## src/rtl/onset_minterm_enumerator.sv

```systemverilog
// rtl/onset_minterm_enumerator.sv - sweeps all input vectors of a function block and streams the matching minterms
module onset_minterm_enumerator #(
    parameter int N_IN         = 8,
    parameter int SAMPLE_DELAY = 0
) (
    input  logic            clk,
    input  logic            rst_n,
    input  logic            start,
    input  logic            polarity,
    output logic [N_IN-1:0] x,
    input  logic            y,
    output logic            m_valid,
    output logic [N_IN-1:0] m_data,
    input  logic            m_ready,
    output logic            busy,
    output logic            done,
    output logic [N_IN:0]   count
);

    // Delay counter only needs to reach SAMPLE_DELAY; keep at least one bit.
    localparam int DW = (SAMPLE_DELAY > 0) ? $clog2(SAMPLE_DELAY + 1) : 1;
    localparam logic [DW-1:0] DLY_LAST = DW'(SAMPLE_DELAY);

    typedef enum logic [1:0] {
        IDLE  = 2'd0,
        DRIVE = 2'd1,
        EMIT  = 2'd2
    } state_t;

    state_t          state, state_n;
    logic [N_IN-1:0] x_n, m_data_n;
    logic            m_valid_n, busy_n, done_n;
    logic [N_IN:0]   count_n;
    logic            pol, pol_n;
    logic [DW-1:0]   dly, dly_n;
    logic            adv;

    // State register.
    always_ff @(posedge clk or negedge rst_n) begin
        if (!rst_n) begin
            state <= IDLE;
        end else begin
            state <= state_n;
        end
    end

    // Datapath registers; reset aborts a sweep without a done pulse.
    always_ff @(posedge clk or negedge rst_n) begin
        if (!rst_n) begin
            x       <= '0;
            m_valid <= 1'b0;
            m_data  <= '0;
            busy    <= 1'b0;
            done    <= 1'b0;
            count   <= '0;
            pol     <= 1'b0;
            dly     <= '0;
        end else begin
            x       <= x_n;
            m_valid <= m_valid_n;
            m_data  <= m_data_n;
            busy    <= busy_n;
            done    <= done_n;
            count   <= count_n;
            pol     <= pol_n;
            dly     <= dly_n;
        end
    end

    // Next-state logic; adv marks the edge that moves to the next vector or ends the sweep.
    always_comb begin
        state_n   = state;
        x_n       = x;
        m_valid_n = m_valid;
        m_data_n  = m_data;
        busy_n    = busy;
        done_n    = 1'b0;
        count_n   = count;
        pol_n     = pol;
        dly_n     = dly;
        adv       = 1'b0;

        case (state)
            IDLE: begin
                if (start) begin
                    x_n     = '0;
                    count_n = '0;
                    pol_n   = polarity;
                    dly_n   = '0;
                    busy_n  = 1'b1;
                    state_n = DRIVE;
                end
            end
            DRIVE: begin
                if (dly == DLY_LAST) begin
                    if (y == pol) begin
                        m_data_n  = x;
                        m_valid_n = 1'b1;
                        state_n   = EMIT;
                    end else begin
                        adv = 1'b1;
                    end
                end else begin
                    dly_n = dly + 1'b1;
                end
            end
            EMIT: begin
                if (m_valid && m_ready) begin
                    m_valid_n = 1'b0;
                    count_n   = count + 1'b1;
                    adv       = 1'b1;
                end
            end
            default: begin
                state_n = IDLE;
            end
        endcase

        // The all-ones vector is the last one; x never wraps.
        if (adv) begin
            if (x != '1) begin
                x_n     = x + 1'b1;
                dly_n   = '0;
                state_n = DRIVE;
            end else begin
                state_n = IDLE;
                busy_n  = 1'b0;
                done_n  = 1'b1;
            end
        end
    end

endmodule

```

## config.mk

```make
export PLATFORM = ihp-sg13g2
export DESIGN_NAME = onset_minterm_enumerator
export DESIGN_NICKNAME = d
export VERILOG_FILES = /design/src/rtl/onset_minterm_enumerator.sv
export SDC_FILE = /design/constraint.sdc
export NUM_CORES = 1
export LEC_CHECK = 0
export BUFFER_PORTS_ARGS = -buffer_cell sg13g2_buf_1
export CAP_MARGIN = 30
export CORE_MARGIN = 30
export CORE_UTILIZATION = 50
export CTS_BUF_LIST = sg13g2_buf_4
export CTS_CLUSTER_DIAMETER = 50
export DETAILED_ROUTE_END_ITERATION = 12
export GPL_TIMING_DRIVEN = 0
export PLACE_DENSITY = 0.76
export SETUP_SLACK_MARGIN = 0.4
export SYNTH_ARGS = -nofsm -noshare
export SYNTH_HDL_FRONTEND = slang
export SYNTH_SLANG_ARGS = --single-unit
```

## constraint.sdc

```tcl
create_clock -name clk -period 2.5 [get_ports clk]
set_clock_uncertainty 0.15 [all_clocks]
set_input_delay 0.125 -clock clk [delete_from_list [all_inputs] [get_ports clk]]
set_output_delay 0.125 -clock clk [all_outputs]
set_load 0.01 [all_outputs]
```

Word level (Yosys, flattened, before mapping)
Cells that the tools add are included.
{ "word_totals": {"regBits": 32, "latchBits": 0, "mem_bits_rw": 0, "romBits": 0, "inputBits": 6, "output_inout_bits": 28, "wordCells": 66, "n_memories": 0} }
{ "classes": {"n_addsub": 3, "multipliers": 0, "n_div": 0, "order_cmp": 0, "eq_ne": 12, "shifts": 0, "muxes": 32, "n_bitwise": 1, "reduce_logical": 9} }
{ "op_table": {"columns": ["operator", "count"], "rows": [
  ["two-way mux 8 bit", 4],
  ["two-way mux 9 bit", 2],
  ["case mux 9 bit (2 select lines)", 1],
  ["two-way mux 1 bit", 17],
  ["inequality test 2 bit (second input constant)", 5],
  ["adder 9 x 1 -> 9 bit (second input constant)", 1],
  ["inequality test 3 bit (second input constant)", 3],
  ["adder 8 x 1 -> 8 bit (second input constant)", 1],
  ["two-way mux 2 bit", 4],
  ["inequality test 8 bit (second input constant)", 1],
  ["AND reduction 4 bit", 2],
  ["case mux 1 bit (2 select lines)", 3],
  ["case mux 2 bit (3 select lines)", 1],
  ["AND reduction 3 bit", 2],
  ["nonzero test 2 bit", 2],
  ["== test 2 x 1 -> 1 bit (second input constant)", 1],
  ["== test 2 bit (second input constant)", 1],
  ["logical NOT 2 bit", 1],
  ["AND reduction 2 bit", 1],
  ["adder 1 bit (second input constant)", 1],
  ["== test 1 bit", 1],
  ["logical AND 1 bit", 1],
  ["NOT 1 bit", 1]
]} }

Logic depth before layout (Yosys ltp)
Gate-level depths: netlist (run 1).
{ "depth": {"word_depth": 6, "depth_mapped": 6, "ltp_nobuf": 5} }

Worst setup path before layout (run 1)
No wires, ideal clock.
{ "synth_timing": {"path_kind": "register -> register", "from": "register x[0]", "to": "register x[2]", "setup_time_ps": 138, "t_arrival_ps": 1051, "t_required_ps": 2212, "setup_slack_ps": 1161, "path_stages_with_launch": 6, "n_path_buf": 0, "period_less_slack_ps": 1339, "cell_sequence": "dfrbpq_1 and3_2 and4_2 nand4_1 and2_2 a221oi_1"} }
{ "synth_between": {"elab_chain_cells": 3, "word_cells_on_any_way": 4, "classes_between": "add/sub (1); eq/ne (1); mux (2)"} }
{ "synth_rtl": {"columns": ["element", "line", "text"], "rows": [
  ["start: declaration", "10", "output logic [N_IN-1:0] x,"],
  ["start signal: assignment", "59", "x <= x_n;"],
  ["adder 8 x 1 -> 8 bit / inequality test 8 bit (equally long branches)", "122, 121", null],
  ["two-way mux 8 bit (*)", "121", "if (x != '1) begin"],
  ["two-way mux 8 bit (*)", "120", "if (adv) begin"],
  ["via x_n[2]", "31", "logic [N_IN-1:0] x_n, m_data_n;"]
]} }
Mark *: on every way through the listed nets, which the timed path passes. The rest lies on a longest branch.
A chain may end at the register's enable or synchronous reset.

Worst setup path after layout (run 1)
Same ends and word-level chain as after synthesis.

==> impl_metrics.py, run 1 <==
metrics = {
    "status": {
        "status": "finished clean",
    },
    "setup_path": {
        "cp-startpoint": "x[0]",
        "maximum_fanout_encountered_on_the_critical_timing_path": 7,
        "path_depth": 5,
        "r2r_cells": 5,
        "worstSetupEndpoint": "x[2]",
        "timing.reg2reg.setup_slack_ns": 0.99,
        "crit_path_start_kind": "register",
        "worst_reg2reg_startpoint": "x[0]",
        "end_kind": "register",
        "critical_path.cell_chain": "and3_2 > and4_2 > nand4_1 > and2_2 > a221oi_1",
        "critical_path_arrival_ns": 1.43,
        "timing.critical_path.slowest_stage_cell": "sg13g2_dfrbpq_1",
        "critical_path.top_delay_family": "simple AND/OR/NAND/NOR gates",
        "criticalPathCategory": "reg2reg",
        "highest_cell_delay_on_the_worst_timing_path_ns": 0.24,
        "crit_buf_inv": 0,
        "rr_endpoint": "x[2]",
        "worst_ep_required_time_ns": 2.42,
    },
    "layout": {
        "post_route_cells_drive_above_1_share_pct": 8.02,
        "finish.cell_count_without_fillers": 187,
        "syn_to_final_growth_pct": 17.2,
        "fillCellCount": 280,
        "number_of_antenna_cells_inserted": 0,
        "finalNetCount": 195,
        "finish.utilization_pct": 59.5,
        "footprint_of_the_flip_flops_and_latches_um2": 1570,
        "finish.instance_area_um2": 3080,
        "multi_input_comb_area_um2": 987,
    },
    "pwr": {
        "power.net_switching_w": 0.000303,
        "combinational_power_share_pct": 19.2,
        "internal-power_w": 0.00103,
        "peakVddDrop_mv": 3.04,
        "power.density_cell_area_nw_per_um2": 432,
        "power.switching_fraction_pct": 22.8,
        "p_leak_nw": 144,
        "power_frac_seq_pct": 62.6,
        "relative_contribution_of_the_clock_network_to_total_power_pct": 18.2,
    },
    "sta": {
        "hold_viol_final": 0,
        "drv_fanout": 0,
        "setup_viol": 0,
        "timing.final.crit_period_ns": 1.51,
        "finalSetupTns_ns": 0,
        "maxClockFrequency_ghz": 0.662,
        "slew-limit-headroom_pct": 90.3,
        "whs_ns": 0.0273,
        "finalMaxSlewViolations": 0,
        "final.period_utilization_pct": 60.4,
        "rsz0062_at_grt": "no",
        "worst_pin_slew_ns": 0.244,
    },
    "global_route": {
        "use_metal3_pct": 6.54,
        "grt_pass1_vias": 1198,
        "globalRoute.busiestLayer": "Metal2",
        "gr-total-overflow": 0,
        "grt_use_metal4_pct": 0,
        "grt_start_max_net_pins": 9,
        "grt_use_total_pct": 4.21,
        "global_route.usage.metal2_pct": 10.8,
        "grt_first_pass_wirelength_mm": 8.08,
        "initial_antenna_violation_count": 0,
    },
    "cts": {
        "tritoncts": "done",
        "numClockSinks": 32,
        "cts.root.buffer_cell": "sg13g2_buf_4",
        "cts_made_buffers": 9,
        "post_cts.resized_instances": 0,
        "insertion_delay_ns": 0.22,
        "cts_post_setup_buffers_inserted": 0,
        "cts.htree.levels": 3,
        "clk_transition_reported_paths_ns": 0.04,
        "clock_path_buffers": 2,
    },
    "logic_synthesis": {
        "avgSynthCellArea_um2": 19.5,
        "synth-seq-cells": 32,
        "synth_cell_types": 28,
        "mappedNetlistArea_um2": 2630,
        "synthCells": 135,
        "synth-seq-area-share_pct": 59.7,
        "synth-warning-count": 1,
        "mappedNetlistNets": 141,
    },
    "die": {
        "core_area_um2": 5170,
        "start_util_pct": 50.8,
        "io_pins": 34,
        "die-area_um2": 17600,
        "core.rowCount": 19,
        "die_height_um": 132,
        "nWellTaps": 0,
        "dieWidth_um": 132,
    },
    "placement": {
        "finalWeightedCongestion": 0.512,
        "port_buffers": 33,
        "place_area_um2": 2930,
        "post-place-cells": 177,
        "place_hpwl_mm": 4.18,
    },
    "routing": {
        "finalWirelength_mm": 5.25,
        "detail_route.wl_per_cell_um": 28.1,
        "postRouteAntennaNets": 0,
        "drtPass1Iterations": 4,
        "routed_via_density": 6.03,
        "vias": 1128,
        "dr_iter_0_viols": 48,
        "drt_drc_violations_left": 0,
    },
    "hold_path": {
        "worstHoldPathType": "in2reg",
    },
    "run": {
        "cap_violations": 0,
    },
}
==> synthesized netlist by cell type <==
master,number,area share [%]
sg13g2_nor4_1,3,1.2
sg13g2_and4_1,1,0.55
sg13g2_and3_2,1,0.48
sg13g2_a22oi_1,1,0.41
sg13g2_and3_1,2,0.97
sg13g2_nand2_1,10,2.8
sg13g2_and2_1,3,1.0
sg13g2_mux2_1,8,5.5
sg13g2_a221oi_1,3,1.7
sg13g2_xnor2_1,6,3.3
sg13g2_mux2_2,1,0.76
sg13g2_nand3_1,3,1.0
sg13g2_o21ai_1,8,2.8
sg13g2_nand3b_1,2,0.97
sg13g2_and2_2,1,0.41
sg13g2_and4_2,2,1.2
sg13g2_nor2b_1,1,0.35
sg13g2_nor3_1,5,1.7
sg13g2_xor2_1,3,1.7
sg13g2_or2_1,2,0.69
sg13g2_nand4_1,2,0.83
sg13g2_dfrbpq_1,32,60
sg13g2_nand2_2,1,0.41
sg13g2_a21oi_1,8,2.8
sg13g2_nand2b_1,2,0.69
sg13g2_inv_1,8,1.7
sg13g2_buf_1,4,1.1
sg13g2_nor2_1,12,3.3
==> area by class of cell <==
type | count | share of cell area (%)
multi-input cells | 91 | 32.1
inverters | 8 | 1.41
repair buffers | 43 | 10.4
plain buffers | 4 | 0.943
flip-flops and latches | 32 | 50.9
clock buffers | 9 | 4.24
==> power by group through the flow <==
stage               sequential (W)  combinational (W)  clock, W
floorplan                 0.000839           0.000155         0
global placement          0.000834           0.000234         0
detailed placement        0.000839           0.000257         0
CTS                       0.000832           0.000260  0.000246
global route              0.000839           0.000281  0.000269
finish                    0.000833           0.000255  0.000242
==> layout by cell type (no fill, tap or decap), types with 3 or more instances in the layout <==
master	instances
sg13g2_xor2_1	3
sg13g2_dfrbpq_1	32
sg13g2_nand3_1	3
sg13g2_nand2_1	10
sg13g2_o21ai_1	8
sg13g2_inv_1	8
sg13g2_nor3_1	5
sg13g2_buf_1	46
sg13g2_nor2_1	12
sg13g2_a21oi_1	8
sg13g2_a221oi_1	3
sg13g2_mux2_1	8
sg13g2_and2_1	3
sg13g2_buf_4	9
sg13g2_nor4_1	3
sg13g2_xnor2_1	6
==> worst register-to-register path: stages (launching register included) <==
cell	delay, ns
sg13g2_dfrbpq_1	0.24
sg13g2_and3_2	0.21
sg13g2_and4_2	0.24
sg13g2_nand4_1	0.23
sg13g2_and2_2	0.18
sg13g2_a221oi_1	0.13
==> state kept, by name, indices dropped and copies added (netlist names) <==
name,count
m_data,8
count,9
busy,1
done,1
state,2
m_valid,1
pol,1
x,8
dly,1
==> worst min path at each step <==
stage / startpoint / to / slack (ns) / depth (start not counted)
2_1_floorplan: rst_n / busy / 0.07 / 0
4_1_cts: m_ready / count[1] / 0.02 / 4
3_5_place_dp: busy / busy / 0.13 / 2
5_1_grt: m_ready / count[1] / 0.02 / 4
3_3_place_gp: dly / dly / 0.12 / 2
6_report: start / dly / 0.03 / 4
==> routing by layer <==
layer   part of all wire, %  wire (µm)
Metal2                   56       2920
Metal3                   44       2290
Metal4                 0.80         42
Metal5                    0          0
==> cell families (layout without fill, tap and decap cells) <==
kind of cell	after synthesis	in the layout	share of synthesized area [%]
AND/OR/NAND/NOR	53	53	18.7
flip-flops	32	32	59.7
AO/OA/AOI/OAI	20	20	7.60
buffers and inverters	12	64	2.76
XOR/XNOR	9	9	4.97
multiplexers	9	9	6.28
==> metrics by stage <==
stage	setup WS [ns]	power [W]
after floorplan	1.16	0.000994
after global placement	1.05	0.00107
after detailed placement	1.03	0.00110
after CTS	1.01	0.00134
after global routing	0.919	0.00139
final	0.989	0.00133
==> repair_timing <==
item / CTS / global route
setup endpoints to repair: 0 / 0
hold endpoints to repair: 1 / 0
hold buffers: 1 / 0
Power figures use the tool's default switching activity.
==> inputs of run 2 (changes only) <==
--- a/config.mk
+++ b/config.mk
@@ -5,6 +5,7 @@
 export SDC_FILE = /design/constraint.sdc
 export NUM_CORES = 1
 export LEC_CHECK = 0
+export ABC_AREA = 1
 export BUFFER_PORTS_ARGS = -buffer_cell sg13g2_buf_1
 export CAP_MARGIN = 30
 export CORE_MARGIN = 30
@@ -13,7 +14,7 @@
 export CTS_CLUSTER_DIAMETER = 50
 export DETAILED_ROUTE_END_ITERATION = 12
 export GPL_TIMING_DRIVEN = 0
-export PLACE_DENSITY = 0.76
+export PLACE_DENSITY = 0.74
 export SETUP_SLACK_MARGIN = 0.4
 export SYNTH_ARGS = -nofsm -noshare
 export SYNTH_HDL_FRONTEND = slang
==> constraint.sdc (replaced) <==
create_clock -name clk -period 1.58 [get_ports clk]
set_clock_uncertainty 0.15 [all_clocks]
set_input_delay 0.079 -clock clk [delete_from_list [all_inputs] [get_ports clk]]
set_output_delay 0.079 -clock clk [all_outputs]
set_load 0.01 [all_outputs]
==> run 2 against run 1 <==
Against the previous run: count of clock-buffer cells in the layout stayed put; sequential power grew 80%; worst hold slack better by 0.025 ns; via count grew 39%; total power rose by 140%; maximum frequency rose by 24%; register-to-register slack got worse by 0.63 ns.
==> impl_metrics.py, run 2 <==
metrics = {
    "pwr": {
        "power_frac_seq_pct": 46.3,
        "peakVddDrop_mv": 9.85,
        "power.net_switching_w": 0.000940,
        "power.density_cell_area_nw_per_um2": 796,
        "power.switching_fraction_pct": 29.1,
        "relative_contribution_of_the_clock_network_to_total_power_pct": 12.0,
        "combinational_power_share_pct": 41.7,
        "internal-power_w": 0.00230,
        "p_leak_nw": 139,
    },
    "layout": {
        "post_route_cells_drive_above_1_share_pct": 28.1,
        "finish.instance_area_um2": 4070,
        "mostFrequentLayoutCell": "sg13g2_buf_1",
        "max_flop_register": "count",
        "finalNetCount": 296,
        "largest_registers": "count: 9 flops, m_data: 8 flops, x: 8 flops",
        "commonest_non_fill_non_tap_cells_in_the_layout": "sg13g2_buf_1 (75), sg13g2_nand2_1 (26), sg13g2_nand2_2 (25)",
        "syn_to_final_growth_pct": 36.2,
        "number_of_antenna_cells_inserted": 0,
        "fillCellCount": 264,
        "finish.utilization_pct": 70.1,
        "number_of_flip_flops_under_the_largest_register_name": 9,
        "finish.cell_count_without_fillers": 288,
    },
    "logic_synthesis": {
        "top_area_cells_in_the_synthesized_netlist": "sg13g2_dfrbpq_1 (52%), sg13g2_nand2_1 (10%), sg13g2_a21oi_1 (4.3%), sg13g2_o21ai_1 (4.3%), sg13g2_inv_1 (3.5%)",
        "synth_cell_types": 24,
        "mappedNetlistNets": 197,
        "yosysMostFrequentCell": "sg13g2_nand2_1",
        "synth-warning-count": 1,
        "main_combinational_cell_family_by_area_after_synthesis": "simple AND/OR/NAND/NOR gates",
        "muxShareOfSynthArea_pct": 3.10,
        "synth-main-ff-cell": "sg13g2_dfrbpq_1",
        "synthCells": 191,
        "synth.top_cells.by_count": "sg13g2_nand2_1 (43), sg13g2_dfrbpq_1 (32), sg13g2_inv_1 (19)",
        "synth_largest_area_cell": "sg13g2_dfrbpq_1",
        "synth-seq-cells": 32,
        "synth-compound-area-share_pct": 8.51,
        "mappedNetlistArea_um2": 2990,
        "synth_top_area_share_pct": 52.5,
        "synth-seq-area-share_pct": 52.5,
        "synth_simple_gate_area_share_pct": 27.1,
        "avgSynthCellArea_um2": 15.6,
        "synth_xor_area_share_pct": 2.92,
    },
    "die": {
        "start_util_pct": 51.4,
        "dieWidth_um": 137,
        "nWellTaps": 0,
        "die-area_um2": 18800,
        "die_height_um": 137,
        "core.rowCount": 20,
        "core_area_um2": 5810,
        "io_pins": 34,
    },
    "sta": {
        "slew-limit-headroom_pct": 89.9,
        "finalSetupTns_ns": 0,
        "maxClockFrequency_ghz": 0.819,
        "setup_viol": 0,
        "finalMaxSlewViolations": 0,
        "timing.final.crit_period_ns": 1.22,
        "hold_viol_final": 0,
        "whs_ns": 0.0519,
        "drv_fanout": 0,
        "final.period_utilization_pct": 77.3,
        "rsz0062_at_grt": "yes",
        "worst_pin_slew_ns": 0.252,
    },
    "setup_path": {
        "end_kind": "register",
        "crit_buf_inv": 0,
        "maximum_fanout_encountered_on_the_critical_timing_path": 5,
        "highest_cell_delay_on_the_worst_timing_path_ns": 0.20,
        "crit_path_start_kind": "register",
        "timing.reg2reg.setup_slack_ns": 0.36,
        "critical_path.cell_chain": "nand3_1 > nor2_2 > nand2_2 > nor3_2 > nand2b_2 > nand2_2 > nand2_1 > nand2_2",
        "timing.critical_path.mode_cell": "sg13g2_nand2_2",
        "criticalPathCategory": "reg2reg",
        "timing.critical_path.slowest_stage_cell": "sg13g2_dfrbpq_2",
        "critical_path.top_delay_family": "simple AND/OR/NAND/NOR gates",
        "critical_path_arrival_ns": 1.18,
        "worst_ep_required_time_ns": 1.54,
    },
    "cts": {
        "tritoncts": "done",
        "numClockSinks": 32,
        "clock_path_buffers": 2,
        "cts.root.buffer_cell": "sg13g2_buf_4",
        "clk_transition_reported_paths_ns": 0.04,
        "cts_made_buffers": 9,
        "cts.htree.levels": 3,
        "insertion_delay_ns": 0.22,
    },
    "routing": {
        "postRouteAntennaNets": 0,
        "dr_iter_0_viols": 79,
        "finalWirelength_mm": 6.59,
        "routed_via_density": 5.44,
        "drt_drc_violations_left": 0,
        "drtPass1Iterations": 4,
        "vias": 1568,
        "detail_route.wl_per_cell_um": 22.9,
    },
    "status": {
        "status": "finished clean",
    },
    "run": {
        "cap_violations": 0,
    },
    "global_route": {
        "grt_use_total_pct": 4.56,
        "grt_start_max_net_pins": 9,
        "initial_antenna_violation_count": 0,
        "grt_first_pass_wirelength_mm": 9.61,
        "gr-total-overflow": 0,
        "grt_pass1_vias": 1520,
    },
    "placement": {
        "place_area_um2": 3280,
        "port_buffers": 33,
        "post-place-cells": 232,
        "finalWeightedCongestion": 0.492,
        "place_hpwl_mm": 4.49,
    },
    "hold_path": {
        "worstHoldPathType": "in2async",
    },
}
==> run 2: changes by cell type after synthesis, moves of 5 or more <==
cell            before  now
sg13g2_nor2_2        0    8
sg13g2_nand3_1       3    8
sg13g2_nand2_1      10   43
sg13g2_a21oi_1       8   14
sg13g2_inv_1         8   19
sg13g2_nand2_2       1    8
sg13g2_o21ai_1       8   14
==> run 2: layout make-up <==
| cell class | count | area [µm²] | area share (%) |
|---|---|---|---|
| Sequential cell | 32 | 1580 | 38.9 |
| Multi-Input combinational cell | 133 | 1330 | 32.6 |
| Timing Repair Buffer | 88 | 813 | 20.0 |
| Inverter | 22 | 134 | 3.30 |
| Clock buffer | 9 | 131 | 3.21 |
| Buffer | 4 | 79.8 | 1.96 |
==> run 2: worst paths after layout <==
check                             start         to  cells past startpoint
worst max-delay path               x[2]       x[1]                      8
worst min-delay path              rst_n   state[0]                      2
worst max register to register     x[2]       x[1]                      8
worst min register to register     busy       busy                      2
max in group asynchronous         rst_n  m_data[2]                      4
min in group clk                m_ready    m_valid                      5
==> run 2: stage by stage <==
stage / power (W) / worst slack [ns]
after floorplan: 0.00203 / 0.427
after global placement: 0.00225 / 0.302
after detailed placement: 0.00230 / 0.114
after CTS: 0.00287 / 0.396
after global routing: 0.00341 / 0.261
final: 0.00324 / 0.359
==> run 2: worst register-to-register path, stage delays in order, from the launching register on <==
cell,delay (ns)
sg13g2_dfrbpq_2,0.20
sg13g2_nand3_1,0.12
sg13g2_nor2_2,0.09
sg13g2_nand2_2,0.06
sg13g2_nor3_2,0.15
sg13g2_nand2b_2,0.18
sg13g2_nand2_2,0.06
sg13g2_nand2_1,0.06
sg13g2_nand2_2,0.04
==> run 2: power groups by stage <==
| stage | Sequential [W] | Combinational [W] | Clock, W |
|---|---|---|---|
| after CTS | 0.00149 | 0.000979 | 0.000396 |
| after detailed placement | 0.00151 | 0.000787 | 0 |
| after global placement | 0.00151 | 0.000748 | 0 |
| final | 0.00150 | 0.00135 | 0.000388 |
| after global routing | 0.00152 | 0.00146 | 0.000432 |
| after floorplan | 0.00152 | 0.000504 | 0 |
==> run 2: timing repair <==
item,CTS,global route
setup buffers,26,19
endpoints found under the setup margin,25,24
hold buffers,2,0
endpoints found under the hold margin,2,0
pin swaps,14,20
gates resized for setup,20,38
==> run 2: cell families after synthesis <==
kind of cell / Yosys count
flip-flops: 32
AO/OA/AOI/OAI: 28
AND/OR/NAND/NOR: 94
buffers and inverters: 26
multiplexers: 5
XOR/XNOR: 6
==> run 2: per-layer routing <==
layer | up-vias | wire [µm] | GRT usage [%]
Metal1 | 837 | - | -
Metal3 | 31 | 2780 | 7.43
Metal2 | 700 | 3600 | 11.2
Metal4 | 0 | 212 | 0
Metal5 | - | 0 | 0
==> inputs of run 3 (changes only) <==
--- a/config.mk
+++ b/config.mk
@@ -5,7 +5,7 @@
 export SDC_FILE = /design/constraint.sdc
 export NUM_CORES = 1
 export LEC_CHECK = 0
-export ABC_AREA = 1
+export ABC_AREA = 0
 export BUFFER_PORTS_ARGS = -buffer_cell sg13g2_buf_1
 export CAP_MARGIN = 30
 export CORE_MARGIN = 30
@@ -14,7 +14,7 @@
 export CTS_CLUSTER_DIAMETER = 50
 export DETAILED_ROUTE_END_ITERATION = 12
 export GPL_TIMING_DRIVEN = 0
-export PLACE_DENSITY = 0.74
+export PLACE_DENSITY = 0.76
 export SETUP_SLACK_MARGIN = 0.4
 export SYNTH_ARGS = -nofsm -noshare
 export SYNTH_HDL_FRONTEND = slang
==> constraint.sdc (replaced) <==
create_clock -name clk -period 1.25 [get_ports clk]
set_clock_uncertainty 0.15 [all_clocks]
set_input_delay 0.0625 -clock clk [delete_from_list [all_inputs] [get_ports clk]]
set_output_delay 0.0625 -clock clk [all_outputs]
set_load 0.01 [all_outputs]
==> run 3 against run 2 <==
Against the previous run: the run now ends with negative setup slack unresolved; maximum frequency decreased by 6.4%; flip-flop and latch count unchanged; combinational power decreased by 19%; via count decreased by 13%; non-clock buffer count decreased by 12; sequential share of layout area increased by 2.2 points.
==> impl_metrics.py, run 3 (synthesis gave the netlist of run 1 again) <==
metrics = {
    "status": {
        "status": "finished, violations left",
        "violations_in_the_final_reports": "negative setup slack",
    },
    "sta": {
        "whs_ns": 0.0247,
        "setup_viol": 11,
        "slew-limit-headroom_pct": 89.8,
        "worst_pin_slew_ns": 0.256,
        "rsz0062_at_grt": "yes",
        "maxClockFrequency_ghz": 0.767,
        "final.period_utilization_pct": 104,
        "drv_fanout": 0,
        "finalMaxSlewViolations": 0,
        "hold_viol_final": 0,
        "setup_slack_ns": -0.0546,
        "finalSetupTns_ns": -0.286,
        "timing.final.crit_period_ns": 1.30,
    },
    "cts": {
        "tritoncts": "done",
        "insertion_delay_ns": 0.22,
        "cts.htree.levels": 3,
        "cts_made_buffers": 9,
        "cts.root.buffer_cell": "sg13g2_buf_4",
        "clk_transition_reported_paths_ns": 0.04,
        "numClockSinks": 32,
        "clock_path_buffers": 2,
    },
    "setup_path": {
        "timing.reg2reg.setup_slack_ns": -0.05,
        "maximum_fanout_encountered_on_the_critical_timing_path": 4,
        "criticalPathCategory": "reg2reg",
        "rr_endpoint": "x[2]",
        "timing.critical_path.slowest_stage_cell": "sg13g2_dfrbpq_2",
        "end_kind": "register",
        "crit_path_start_kind": "register",
        "crit_buf_inv": 1,
        "r2r_cells": 6,
        "worst_reg2reg_startpoint": "x[0]",
        "critical_path.cell_chain": "and3_2 > and4_2 > nand4_1 > buf_2 > and2_2 > a221oi_1",
        "critical_path_arrival_ns": 1.23,
        "highest_cell_delay_on_the_worst_timing_path_ns": 0.19,
        "worst_ep_required_time_ns": 1.17,
        "critical_path.top_delay_family": "simple AND/OR/NAND/NOR gates",
    },
    "pwr": {
        "power.density_cell_area_nw_per_um2": 855,
        "peakVddDrop_mv": 6.78,
        "p_leak_nw": 116,
    },
    "hold_path": {
        "min_path_cells": 4,
        "min-delay-start": "m_ready",
        "min_delay_worst_endpoint": "count[1]",
        "worstHoldPathType": "in2reg",
    },
    "layout": {
        "post_route_cells_drive_above_1_share_pct": 30.0,
        "mostFrequentLayoutCell": "sg13g2_buf_1",
        "fillCellCount": 214,
        "max_flop_register": "count",
        "syn_to_final_growth_pct": 46.8,
        "finalNetCount": 228,
        "number_of_antenna_cells_inserted": 0,
        "commonest_non_fill_non_tap_cells_in_the_layout": "sg13g2_buf_1 (52), sg13g2_dfrbpq_1 (23), sg13g2_inv_1 (13)",
        "number_of_flip_flops_under_the_largest_register_name": 9,
        "largest_registers": "count: 9 flops, m_data: 8 flops, x: 8 flops",
    },
    "die": {
        "die-area_um2": 17600,
        "die_height_um": 132,
        "io_pins": 34,
        "dieWidth_um": 132,
        "core.rowCount": 19,
        "core_area_um2": 5170,
        "nWellTaps": 0,
        "start_util_pct": 50.8,
    },
    "placement": {
        "port_buffers": 33,
        "finalWeightedCongestion": 0.503,
        "place_hpwl_mm": 4.15,
    },
    "global_route": {
        "grt_first_pass_wirelength_mm": 9.58,
        "initial_antenna_violation_count": 0,
        "gr-total-overflow": 0,
        "grt_start_max_net_pins": 9,
        "grt_use_total_pct": 5.04,
        "grt_pass1_vias": 1333,
    },
    "routing": {
        "drt_drc_violations_left": 0,
        "routed_via_density": 6.02,
        "dr_iter_0_viols": 87,
        "drtPass1Iterations": 4,
        "vias": 1367,
        "postRouteAntennaNets": 0,
        "finalWirelength_mm": 6.47,
        "detail_route.wl_per_cell_um": 28.5,
    },
    "run": {
        "cap_violations": 0,
    },
}
## run 3: cell types whose count changed in the layout (fill, tap and decap cells not counted), moves of 4 or more
cell,delta
sg13g2_buf_2,+4
sg13g2_nand2_2,-21
sg13g2_inv_2,-4
sg13g2_buf_8,+5
sg13g2_o21ai_1,-6
sg13g2_nor2_2,-6
sg13g2_nand2_1,-19
sg13g2_nor2_1,-4
sg13g2_nand3_1,-5
sg13g2_buf_1,-23
sg13g2_mux2_1,+4
## run 3: final cells by class
cell class / count / area (µm²) / share of cell area (%)
clock buffers: 9 / 131 / 3.39
clock inverters: 7 / 38.1 / 0.988
repair buffers: 76 / 876 / 22.7
inverters: 8 / 50.8 / 1.32
multi-input cells: 91 / 1080 / 28.1
flip-flops and latches: 32 / 1580 / 41.1
plain buffers: 4 / 94.3 / 2.45
## run 3: per-stage QoR
stage	util, %	total power, W	area [µm²]	setup WS, ns	instances
floorplan	-	0.00210	2770	-0.00625	135
global placement	58.2	0.00225	3010	-0.123	168
detailed placement	59.5	0.00230	3080	-0.183	177
CTS	70.6	0.00312	3650	0.0254	217
finish	74.6	0.00330	3860	-0.0546	227
global route	74.6	0.00341	3860	-0.0882	227
## run 3: worst min-delay path, cell delays in order
cell and delay, ns:
sg13g2_buf_1 0.07, sg13g2_nand4_1 0.07, sg13g2_xor2_1 0.11, sg13g2_nor2_1 0.06
## run 3: worst max path at each step
stage / from / to / slack (ns) / depth (start not counted)
6_report: x[0] / x[2] / -0.05 / 6
5_1_grt: state[0] / x[7] / -0.09 / 8
4_1_cts: x[0] / x[5] / 0.03 / 6
3_5_place_dp: state[0] / count[8] / -0.18 / 7
3_3_place_gp: x[0] / x[2] / -0.12 / 5
2_1_floorplan: x[0] / x[2] / -0.006 / 5
## run 3: per-layer routing
| metal | share of wire, % | GRT usage, % | wire length [µm] |
|---|---|---|---|
| Metal4 | 3.9 | 0 | 253 |
| Metal2 | 55 | 13.5 | 3540 |
| Metal5 | 0 | 0 | 0 |
| Metal3 | 41 | 7.40 | 2680 |
## run 3: repair_timing
item,4_1_cts,5_1_grt
setup buffers,22,10
pin swaps,11,13
endpoints found under the setup margin,32,37
resized for setup,28,24
endpoints found under the hold margin,3,0
hold buffers,2,0
## run 3: report_power, final
group / switching [W] / total, W / internal (W)
Combinational: 0.000459 / 0.00110 / 0.000636
Clock: 0.000260 / 0.000540 / 0.000280
Sequential: 0.0000715 / 0.00166 / 0.00159
Total: 0.000791 / 0.00330 / 0.00251
